==> src/rtl/csi_sequence_parser.sv <==
// csi_sequence_parser: byte-stream front end that turns ESC [ ... sequences,
// printable bytes and control bytes into one-cycle command strobes.
// Ports:
//   clk, rst (async, active-low)
//   data_valid, data[7:0]          : rx byte stream (data_ready is always 1)
//   command_ready                  : one-cycle strobe, registered
//   command_type[3:0]              : 0 NONE .. 9 CONTROL
//   param_pns[7:0], char_out[7:0]  : parameter / byte carried with the strobe
// Optional build macro: CSI_CAN_ABORT_EN (CAN/SUB abort an open sequence).
module csi_sequence_parser #(
    parameter int MAX_PARAMS = 16
) (
    input  logic       clk,
    input  logic       rst,
    input  logic       data_valid,
    input  logic [7:0] data,
    output logic       data_ready,
    output logic       command_ready,
    output logic [3:0] command_type,
    output logic [7:0] param_pns,
    output logic [7:0] char_out
);

    localparam int CW = $clog2(MAX_PARAMS + 1);

    localparam logic [3:0] CMD_NONE      = 4'd0;
    localparam logic [3:0] CMD_INIT_PN   = 4'd1;
    localparam logic [3:0] CMD_EMIT_PN   = 4'd2;
    localparam logic [3:0] CMD_SETMODE   = 4'd3;
    localparam logic [3:0] CMD_RESETMODE = 4'd4;
    localparam logic [3:0] CMD_SETDEC    = 4'd5;
    localparam logic [3:0] CMD_RESETDEC  = 4'd6;
    localparam logic [3:0] CMD_CSI_OTHER = 4'd7;
    localparam logic [3:0] CMD_PRINT     = 4'd8;
    localparam logic [3:0] CMD_CONTROL   = 4'd9;

    localparam logic [7:0] ESC = 8'h1B;

    typedef enum logic [2:0] {
        GROUND,
        ESCAPE,
        CSI_ENTRY,
        CSI_PARAM,
        CSI_IGNORE
    } state_t;

    state_t          state_q, state_d;
    logic            rdy_q, rdy_d;
    logic [3:0]      type_q, type_d;
    logic [7:0]      pns_q, pns_d;
    logic [7:0]      chr_q, chr_d;
    logic [7:0]      acc_q, acc_d;
    logic [CW-1:0]   cnt_q, cnt_d;
    logic            dec_q, dec_d;

    logic [11:0]     acc_ext;
    logic [7:0]      acc_sat;
    logic            is_digit;
    logic            is_final;

    assign data_ready    = 1'b1;
    assign command_ready = rdy_q;
    assign command_type  = type_q;
    assign param_pns     = pns_q;
    assign char_out      = chr_q;

    // Digit value is the low nibble of '0'..'9'; the wide sum cannot
    // overflow 12 bits (255*10+9), so clamp afterwards.
    assign acc_ext  = 12'(acc_q) * 12'd10 + 12'(data[3:0]);
    assign acc_sat  = (acc_ext > 12'd255) ? 8'hFF : acc_ext[7:0];
    assign is_digit = (data >= 8'h30) && (data <= 8'h39);
    assign is_final = (data >= 8'h40) && (data <= 8'h7E);

    always_comb begin
        state_d = state_q;
        rdy_d   = 1'b0;
        type_d  = CMD_NONE;
        pns_d   = pns_q;
        chr_d   = chr_q;
        acc_d   = acc_q;
        cnt_d   = cnt_q;
        dec_d   = dec_q;

        if (data_valid) begin
`ifdef CSI_CAN_ABORT_EN
            if ((state_q != GROUND) &&
                ((data == 8'h18) || (data == 8'h1A))) begin
                state_d = GROUND;
                rdy_d   = 1'b1;
                type_d  = CMD_CONTROL;
                chr_d   = data;
                acc_d   = 8'd0;
                cnt_d   = '0;
            end else
`endif
            case (state_q)
                GROUND: begin
                    if (data == ESC) begin
                        state_d = ESCAPE;
                    end else if ((data >= 8'h20) && (data <= 8'h7E)) begin
                        rdy_d  = 1'b1;
                        type_d = CMD_PRINT;
                        chr_d  = data;
                    end else begin
                        rdy_d  = 1'b1;
                        type_d = CMD_CONTROL;
                        chr_d  = data;
                    end
                end
                ESCAPE: begin
                    if (data == 8'h5B) begin
                        state_d = CSI_ENTRY;
                        rdy_d   = 1'b1;
                        type_d  = CMD_INIT_PN;
                        acc_d   = 8'd0;
                        cnt_d   = '0;
                        dec_d   = 1'b0;
                    end else if (data != ESC) begin
                        state_d = GROUND;
                    end
                end
                CSI_ENTRY, CSI_PARAM: begin
                    if ((state_q == CSI_ENTRY) && (data == 8'h3F)) begin
                        dec_d   = 1'b1;
                        state_d = CSI_PARAM;
                    end else if (is_digit) begin
                        acc_d   = acc_sat;
                        state_d = CSI_PARAM;
                    end else if (data == 8'h3B) begin
                        if (cnt_q < CW'(MAX_PARAMS)) begin
                            rdy_d  = 1'b1;
                            type_d = CMD_EMIT_PN;
                            pns_d  = acc_q;
                            cnt_d  = cnt_q + CW'(1);
                        end
                        acc_d   = 8'd0;
                        state_d = CSI_PARAM;
                    end else if (data == 8'h68) begin
                        rdy_d   = 1'b1;
                        type_d  = dec_q ? CMD_SETDEC : CMD_SETMODE;
                        pns_d   = acc_q;
                        state_d = GROUND;
                    end else if (data == 8'h6C) begin
                        rdy_d   = 1'b1;
                        type_d  = dec_q ? CMD_RESETDEC : CMD_RESETMODE;
                        pns_d   = acc_q;
                        state_d = GROUND;
                    end else if (is_final) begin
                        rdy_d   = 1'b1;
                        type_d  = CMD_CSI_OTHER;
                        pns_d   = acc_q;
                        chr_d   = data;
                        state_d = GROUND;
                    end else if (data == ESC) begin
                        state_d = ESCAPE;
                    end else if (data < 8'h20) begin
                        // Embedded controls execute without disturbing
                        // the sequence being collected.
                        rdy_d  = 1'b1;
                        type_d = CMD_CONTROL;
                        chr_d  = data;
                    end else if (data <= 8'h3F) begin
                        // Intermediates, late '?', and unsupported
                        // parameter characters spoil the sequence.
                        state_d = CSI_IGNORE;
                    end
                end
                CSI_IGNORE: begin
                    if (is_final) begin
                        state_d = GROUND;
                    end else if (data == ESC) begin
                        state_d = ESCAPE;
                    end
                end
                default: state_d = GROUND;
            endcase
        end
    end

    always_ff @(posedge clk or negedge rst) begin
        if (!rst) begin
            state_q <= GROUND;
            rdy_q   <= 1'b0;
            type_q  <= CMD_NONE;
            pns_q   <= 8'd0;
            chr_q   <= 8'd0;
            acc_q   <= 8'd0;
            cnt_q   <= '0;
            dec_q   <= 1'b0;
        end else begin
            state_q <= state_d;
            rdy_q   <= rdy_d;
            type_q  <= type_d;
            pns_q   <= pns_d;
            chr_q   <= chr_d;
            acc_q   <= acc_d;
            cnt_q   <= cnt_d;
            dec_q   <= dec_d;
        end
    end

endmodule
==> config.mk <==
export PLATFORM = asap7
export DESIGN_NAME = csi_sequence_parser
export DESIGN_NICKNAME = d
export VERILOG_FILES = /design/src/rtl/csi_sequence_parser.sv
export SDC_FILE = /design/constraint.sdc
export NUM_CORES = 1
export LEC_CHECK = 0
export ABC_CLOCK_PERIOD_IN_PS = 985
export BUFFER_PORTS_ARGS = -buffer_cell BUFx4_ASAP7_75t_R
export CORE_MARGIN = 1.2
export CORE_UTILIZATION = 36
export CORNER = TC
export CTS_CLUSTER_DIAMETER = 15
export DETAILED_ROUTE_END_ITERATION = 10
export GPL_TIMING_DRIVEN = 0
export PLACE_DENSITY = 0.59
export SYNTH_ARGS = -nofsm -noshare
export SYNTH_HDL_FRONTEND = slang
export SYNTH_SLANG_ARGS = --single-unit
==> constraint.sdc <==
# times in ps, capacitances in fF
create_clock -name clk -period 985 [get_ports clk]
set_clock_uncertainty 20 [all_clocks]
set_input_delay 98.5 -clock clk [delete_from_list [all_inputs] [get_ports clk]]
set_output_delay 98.5 -clock clk [all_outputs]
set_load 3 [all_outputs]
==> results of run 1 <==
path summary, 6_finish.rpt:
path	from	end	slack, ps	cells after the start
max	acc_q[0]	acc_q[3]	554	12
max reg2reg	acc_q[0]	acc_q[3]	554	12
min reg2reg	cnt_q[4]	cnt_q[4]	39	1
min in group clk	cnt_q[4]	cnt_q[4]	39	1
max in group asynchronous	rst	acc_q[6]	881	1
min	rst	char_out[5]	29	1
sequential cells by signal (all words and copies together), names as in the netlist:
register / count
acc_q: 8
char_out: 8
param_pns: 8
cnt_q: 5
command_type: 4
state_q: 3
command_ready: 1
dec_q: 1
cells by family after synthesis:
family / count (synthesis) / share of synthesized area
AO/OA/AOI/OAI: 87 / 0.237
flip-flops: 38 / 0.354
adder cells (fa/ha/maj): 5 / 0.0215
buffers and inverters: 69 / 0.101
AND/OR/NAND/NOR: 93 / 0.225
other: 1 / 0.00108
XOR/XNOR: 15 / 0.0606
report_power, final:
part	switching [mW]	total (mW)	leakage, nW	internal, mW
Sequential	0.00795	0.0647	6.26	0.0567
Combinational	0.0607	0.125	30.3	0.0641
Clock	0.0162	0.0256	0.733	0.00942
Total	0.0848	0.215	37.3	0.130
synthesized netlist by cell type, types with 3 or more instances:
cell type and instances:
AO21x1 22, AOI211x1 3, XOR2x2 3, XNOR2x1 4
AOI21x1 4, OA21x2 27, AO21x2 3, OR3x1 13
AND3x1 12, DFFASRHQNx1 38, OR2x2 7, OR4x1 4
OAI21x1 4, OA211x2 9, NAND2x1 24, NOR2x1 13
FAx1 3, OAI22x1 9, XNOR2x2 8, INVx1 50
BUFx2 7, AND2x2 8, BUFx6f 5, BUFx3 5
AND4x1 3
layer usage:
layer	vias up	global-route usage	routed length (um)
M6	0	0	0
M5	0	0.0147	24
M2	1617	0.141	331
M3	120	0.107	354
M7	-	0	0
M4	24	0.0143	53
M1	1124	-	-
cell usage in the layout, fill, tap and decap left out, types with 9 or more instances in the layout:
master and n:
NAND2x1 24, BUFx4 29, DFFASRHQNx1 38, NOR2x1 13, INVx1 50, AND3x1 12
OA211x2 9, BUFx2 12, OA21x2 27, TIEHIx1 39, OR3x1 13, AO21x1 22
OAI22x1 9
area by class of cell:
cell class,count,area share
Multi-Input combinational cell,200,0.459
Sequential cell,38,0.299
Timing Repair Buffer,29,0.0614
Tap cell,76,0.0460
Inverter,50,0.0454
Buffer,19,0.0396
Tie cell,39,0.0354
Clock buffer,6,0.0112
Clock inverter,2,0.00303
==> impl_metrics.tcl, run 1 <==
set metrics [dict create \
    status "finished, final reports clean" \
    final_util 0.444 \
    clkLatencyLatePin_ps 55 \
    cpMaxStageDelayCell "DFFASRHQNx1" \
    ys_warn_count 1 \
    dp_slack_ps 532 \
    cts_hold_buffers 0 \
    final.min_clock_period_ps 431 \
    max_freq_ghz 2.32 \
    wire_per_inst_um 1.66 \
    grt_use_total 0.0566 \
    drtIter0Drc 59 \
    hp-class "in2async" \
    drv_cap 0 \
    path_clk_slew_ps 41 \
    max_slew_margin 0.709 \
    critPathRequiredTime_ps 999 \
    hold_viol_final 0 \
    drt-vias-per-instance 6.29 \
    worstMarginPinSlew_ps 93.1 \
    path_buf_inv 3 \
    worst_slack_ps 554 \
    core_sq_um 109 \
    seqCellArea_sq_um 14.4 \
    fin_area_sq_um 48.2 \
    synth_top_area_share 0.354 \
    finalCritPeriodShare 0.438 \
    ant_nets 0 \
    synth-main-ff-cell "DFFASRHQNx1" \
    cts.sinks 38 \
    postRouteWirelength_um 764 \
    dpl-instance-area_sq_um 47.5 \
    path_max_fanout 8 \
    io_buffers 29 \
    post-cts-setup-buffers 0 \
    die_w_um 13.0 \
    diodes 0 \
    drc 0 \
    whs_ps 29.1 \
    cts_max_level 2 \
    critPathKind "reg2reg" \
    ios 33 \
    cp_data_arrival_time_ps 445 \
    grt_pass1_vias 2581 \
    grt_setup_unrepaired "false" \
    ys_seq_area_frac 0.354 \
    ir_worst_vdd_mv 1.84 \
    power.leakage_nw 37.3 \
    grt_max_degree 39 \
    fillers 573 \
    fin_tns_setup_ps 0 \
    syn_inst 308 \
    cts_tree "built" \
    num_rows 38 \
    cts_buffers 5 \
    final-setup-viol-count 0 \
    synth_area_sq_um 40.7 \
    yosysUniqueCellTypes 38 \
    drive_gt1_frac 0.334 \
    powerDensity_mw_per_mm2 4460 \
    die_h_um 13.0 \
    path_delay_family "simple AND/OR/NAND/NOR gates" \
    syn_to_final_growth_pct 18.5 \
    slew_violations 0 \
    cts_max_path_buffers 2 \
    grt-ovfl-total 0 \
    grt_pass1_wl_um 1240 \
    ys_ff_latch 38 \
    dp.cells 451 \
    gp_congestion 0.548 \
    syn-mean-instance-area_sq_um 0.132 \
    critPathCaptureType "flip-flop" \
    dp_hpwl_um 579 \
    async_flop_share 1.00 \
    yosysTopAreaCell "DFFASRHQNx1" \
    cts_resized 0 \
    yosys-top-cells-area "DFFASRHQNx1, OA21x2, INVx1" \
    path_cells "BUFx3, INVx1, AND2x2, FAx1, INVx1, FAx1, OR2x2, OR3x1, AO221x1, AND5x2, OA211x2, OAI22x1" \
    multi_input_comb_area_sq_um 22.1 \
    p_total_mw 0.215 \
    fin_cells 459 \
    die_area_sq_um 170 \
    critPathLaunchType "flip-flop" \
    drt-pass1-iter-count 4 \
    start_util 0.374 \
    cts-root-buf "BUFx2" \
    cpPeakStageDelay_ps 63 \
    vias 2885 \
    fin_nets 396 \
]
Note: power is estimated with default switching activity, not from simulation.
==> run 2, diff against run 1 <==
ABC_CLOCK_PERIOD_IN_PS = 390   (was 985)
PLACE_DENSITY = 0.61   (was 0.59)
clock period = 390 ps   (was 985 ps; I/O delays follow)
==> run 2 against run 1 <==
Net effect: hold slack lost 24 ps; via count rose by 2.3%; first-iteration DRC count is 53% lower; critical path depth decreased by 1; count of clock-buffer cells in the layout unchanged; non-clock buffer count rose by 17; the flow now finishes with violations (negative setup slack); total power grew to 2.6 times the previous value; worst setup slack got worse by 570 ps.
==> impl_metrics.tcl, run 2 (synthesis gave the netlist of run 1 again) <==
set metrics [dict create \
    ant_nets 0 \
    syn_to_final_growth_pct 22.9 \
    die_h_um 13.0 \
    postRouteWirelength_um 773 \
    critPathKind "reg2reg" \
    power.leakage_nw 41.1 \
    grt_max_degree 39 \
    dp_slack_ps -31.4 \
    max_slew_margin 0.459 \
    cts_buffers 5 \
    grt_setup_unrepaired "true" \
    fin_area_sq_um 50.0 \
    dpl-instance-area_sq_um 47.6 \
    worstMarginPinSlew_ps 173 \
    cts_tree "built" \
    slew_violations 0 \
    drc 0 \
    critPathCaptureType "flip-flop" \
    status "finished, violations left" \
    grt-ovfl-total 0 \
    critPathLaunchType "flip-flop" \
    path_max_fanout 8 \
    io_buffers 29 \
    powerDensity_mw_per_mm2 11200 \
    whs_ps 5.05 \
    grt_pass1_vias 2662 \
    drtIter0Drc 28 \
    final_cell_mix "INVx1, TIEHIx1, DFFASRHQNx1" \
    start_util 0.374 \
    wire_per_inst_um 1.62 \
    cts-root-buf "BUFx2" \
    cts.sinks 38 \
    routed-wl-m4_um 51 \
    core_sq_um 109 \
    die_area_sq_um 170 \
    drt-pass1-iter-count 2 \
    wl_m2_um 346 \
    worst_slack_ps -18.6 \
    cts_max_level 2 \
    fin_nets 413 \
    critPathRequiredTime_ps 404 \
    violations "negative setup slack" \
    hp-class "in2reg" \
    drt-vias-per-instance 6.20 \
    grt_use_total 0.0577 \
    path_clk_slew_ps 38 \
    diodes 0 \
    dp_hpwl_um 576 \
    fin_cells 476 \
    final.min_clock_period_ps 409 \
    final-setup-viol-count 8 \
    drv_cap 0 \
    ir_worst_vdd_mv 4.43 \
    final_common_cell "INVx1" \
    max_freq_ghz 2.45 \
    cts_max_path_buffers 2 \
    vias 2950 \
    cp_data_arrival_time_ps 423 \
    fin_tns_setup_ps -117 \
    drive_gt1_frac 0.373 \
    finalCritPeriodShare 1.05 \
    grt_pass1_wl_um 1270 \
    gp_congestion 0.538 \
    ios 33 \
    clkLatencyLatePin_ps 54 \
    wl_m3_um 355 \
    die_w_um 13.0 \
    dp.cells 451 \
    num_rows 38 \
    hold_viol_final 0 \
]
-- run 2: cell types whose count changed in the layout (fill, tap and decap cells not counted), sizes merged --
cell,before,now
BUF,54,71
-- run 2: layout make-up --
| class | count | area, sq um |
|---|---|---|
| multi-input cells | 200 | 22.2 |
| clock buffers | 6 | 0.539 |
| repair buffers | 46 | 4.43 |
| flip-flops and latches | 38 | 14.4 |
| tie cells | 39 | 1.71 |
| clock inverters | 2 | 0.146 |
| plain buffers | 19 | 2.03 |
| inverters | 50 | 2.27 |
| well taps | 76 | 2.22 |
| fillers | 578 | 58.6 |
-- run 2: per-stage QoR --
step	power [mW]	utilization
floorplan	0.410	-
global placement	0.482	0.438
global route	0.580	0.460
finish	0.559	0.460
CTS	0.560	0.457
detailed placement	0.484	0.438
-- run 2: final timing paths --
check                           startpoint            to  slack (ps)  cells past startpoint
min in group asynchronous              rst   char_out[6]          23                      3
worst min register to register    cnt_q[4]      cnt_q[4]          38                      1
worst min-delay path               data[6]   char_out[6]           5                      3
worst max register to register    acc_q[0]      acc_q[2]         -19                     11
worst max-delay path              acc_q[0]      acc_q[2]         -19                     11
max in group asynchronous              rst  param_pns[7]         285                      3
-- run 2: worst max-delay path, stage by stage (launching register included) --
cell	delay (ps)
DFFASRHQNx1	65
BUFx6f	22
BUFx6f	17
NOR2x2	9
FAx1	27
XNOR2x1	28
XNOR2x2	39
OR3x1	33
AO221x1	34
AND5x2	33
OA211x2	41
OAI22x1	16
-- run 2: what timing repair did --
item,4_1_cts,5_1_grt
pin swaps,10,10
resized for setup,7,3
hold endpoints to repair,41,0
hold buffers,5,0
setup endpoints to repair,8,8
setup buffers,9,3
-- run 2: layer usage --
| metal | global-route usage | vias up | share of wire |
|---|---|---|---|
| M4 | 0.0164 | 20 | 0.066 |
| M7 | 0 | - | 0 |
| M5 | 0.0150 | 0 | 0.026 |
| M1 | - | 1157 | - |
| M3 | 0.109 | 128 | 0.46 |
| M2 | 0.143 | 1645 | 0.45 |
| M6 | 0 | 0 | 0 |
-- run 2: report_power, final --
group          total [mW]  internal, mW  switching [mW]
Combinational       0.331         0.174           0.157
Clock              0.0646        0.0238          0.0408
Sequential          0.163         0.143          0.0201
==> run 3, diff against run 2 <==
PLACE_DENSITY = 0.62   (was 0.61)
==> run 3 against run 2 <==
Net effect: the run still ends with negative setup slack unresolved; die area stayed put; final cell count is 0.21% lower; register-to-register slack hardly changed; global-route usage hardly changed; flip-flop and latch count stayed put; non-clock buffer count stayed put; critical endpoint unchanged; highest routed layer unchanged.
==> impl_metrics.tcl, run 3 (synthesis gave the netlist of run 1 again) <==
set metrics [dict create \
    final_cell_mix "INVx1, TIEHIx1, DFFASRHQNx1" \
    routed-wl-m4_um 62 \
    cts_max_path_buffers 2 \
    wl_m2_um 314 \
    critPathRequiredTime_ps 404 \
    fin_nets 413 \
    grt_setup_unrepaired "true" \
    p_total_mw 0.568 \
    violations "negative setup slack" \
    final_common_cell "INVx1" \
    grt_pass1_vias 2703 \
    die_w_um 13.0 \
    ant_nets 0 \
    hp-class "in2reg" \
    hold_viol_final 0 \
    num_rows 38 \
    wl_m3_um 376 \
    power.leakage_nw 41.0 \
    max_freq_ghz 2.45 \
    grt_pass1_wl_um 1270 \
    cts-root-buf "BUFx2" \
    cpMaxStageDelayCell "DFFASRHQNx1" \
    dp_hpwl_um 578 \
    final.min_clock_period_ps 408 \
    clkLatencyLatePin_ps 54 \
    ir_worst_vdd_mv 4.29 \
    syn_to_final_growth_pct 22.9 \
    dp_slack_ps -29.2 \
    drt-pass1-iter-count 3 \
    slew_violations 0 \
    cp_data_arrival_time_ps 422 \
    drtIter0Drc 59 \
    path_buf_inv 2 \
    path_cells "BUFx6f, BUFx6f, NOR2x2, FAx1, XNOR2x1, XNOR2x2, OR3x1, AO221x1, AND5x2, OA211x2, OAI22x1" \
    postRouteWirelength_um 780 \
    finalCritPeriodShare 1.04 \
    r2r_setup_slack_ps -18 \
    final-setup-viol-count 8 \
    highest_layer "M5" \
    drc 0 \
    cts_max_level 2 \
    ios 33 \
    status "finished, violations left" \
    drv_cap 0 \
    die_h_um 13.0 \
    final_util 0.460 \
    critPathLaunchType "flip-flop" \
    max_slew_margin 0.468 \
    critPathKind "reg2reg" \
    critPathCaptureType "flip-flop" \
    worst_slack_ps -17.5 \
    gp_congestion 0.574 \
    worstMarginPinSlew_ps 170 \
    cts.sinks 38 \
    path_delay_family "compound AO/OA/AOI/OAI gates" \
    diodes 0 \
    path_clk_slew_ps 37 \
    core_sq_um 109 \
    grt_use_total 0.0578 \
    cp_common_cell "BUFx6f" \
    drive_gt1_frac 0.371 \
    cts_tree "built" \
    die_area_sq_um 170 \
    cts_buffers 5 \
    drt-vias-per-instance 6.26 \
    path_max_fanout 8 \
    grt_max_degree 39 \
    start_util 0.374 \
    powerDensity_mw_per_mm2 11400 \
    wire_per_inst_um 1.64 \
    vias 2973 \
    io_buffers 29 \
    grt-ovfl-total 0 \
    cpPeakStageDelay_ps 64 \
]
run 3: cell count changes in the layout (fill, tap and decap cells not counted), sizes merged:
cell and change:
INV -2, BUF +1
run 3: final cells by class:
| type | count | area [sq um] |
|---|---|---|
| inverter | 50 | 2.23 |
| tie | 39 | 1.71 |
| buffer | 19 | 2.00 |
| clock buffer | 7 | 0.773 |
| sequential | 38 | 14.4 |
| tap | 76 | 2.22 |
| multi-input combinational | 200 | 22.2 |
| fill | 573 | 58.6 |
| timing repair buffer | 46 | 4.43 |
run 3: worst paths after layout:
| check | start | endpoint | depth (start not counted) |
|---|---|---|---|
| setup reg to reg | acc_q[0] | acc_q[2] | 11 |
| hold reg to reg | cnt_q[4] | cnt_q[4] | 1 |
| setup / recovery | acc_q[0] | acc_q[2] | 11 |
| min in group asynchronous | rst | char_out[6] | 3 |
| max in group asynchronous | rst | acc_q[6] | 3 |
| hold / removal | data[6] | char_out[6] | 3 |
run 3: repair_timing:
action | in CTS | in global routing
setup buffers | 12 | 0
gates resized for setup | 5 | 1
endpoints found under the hold margin | 41 | 0
setup endpoints to repair | 8 | 8
pin swaps | 7 | 4
hold buffers | 5 | 0
run 3: tightest hold or removal path, cell delays in order:
cell and delay, ps:
BUFx2 15, BUFx3 22, OA21x2 25
run 3: metrics by stage:
step                      TNS, ps  hold WS (ps)  instances  cell area (sq um)
final                        -115          6.01        475               50.0
after detailed placement     -227          41.6        451               47.6
after global routing         -186          1.95        475               50.0
after CTS                    -123          2.65        475               49.9
after global placement       -219          40.4        451               47.6
after floorplan             -89.0         -2.16        346               42.4
run 3: where the power goes:
part | total (mW) | switching [mW] | internal, mW
sequential | 0.163 | 0.0200 | 0.143
combinational | 0.331 | 0.157 | 0.174
clock | 0.0731 | 0.0386 | 0.0345
run 3: per-layer routing:
| metal | vias to the layer above | global-route usage |
|---|---|---|
| M1 | 1156 | - |
| M3 | 148 | 0.111 |
| M4 | 27 | 0.0164 |
| M6 | 0 | 0 |
| M7 | - | 0 |
| M5 | 0 | 0.0184 |
| M2 | 1642 | 0.137 |
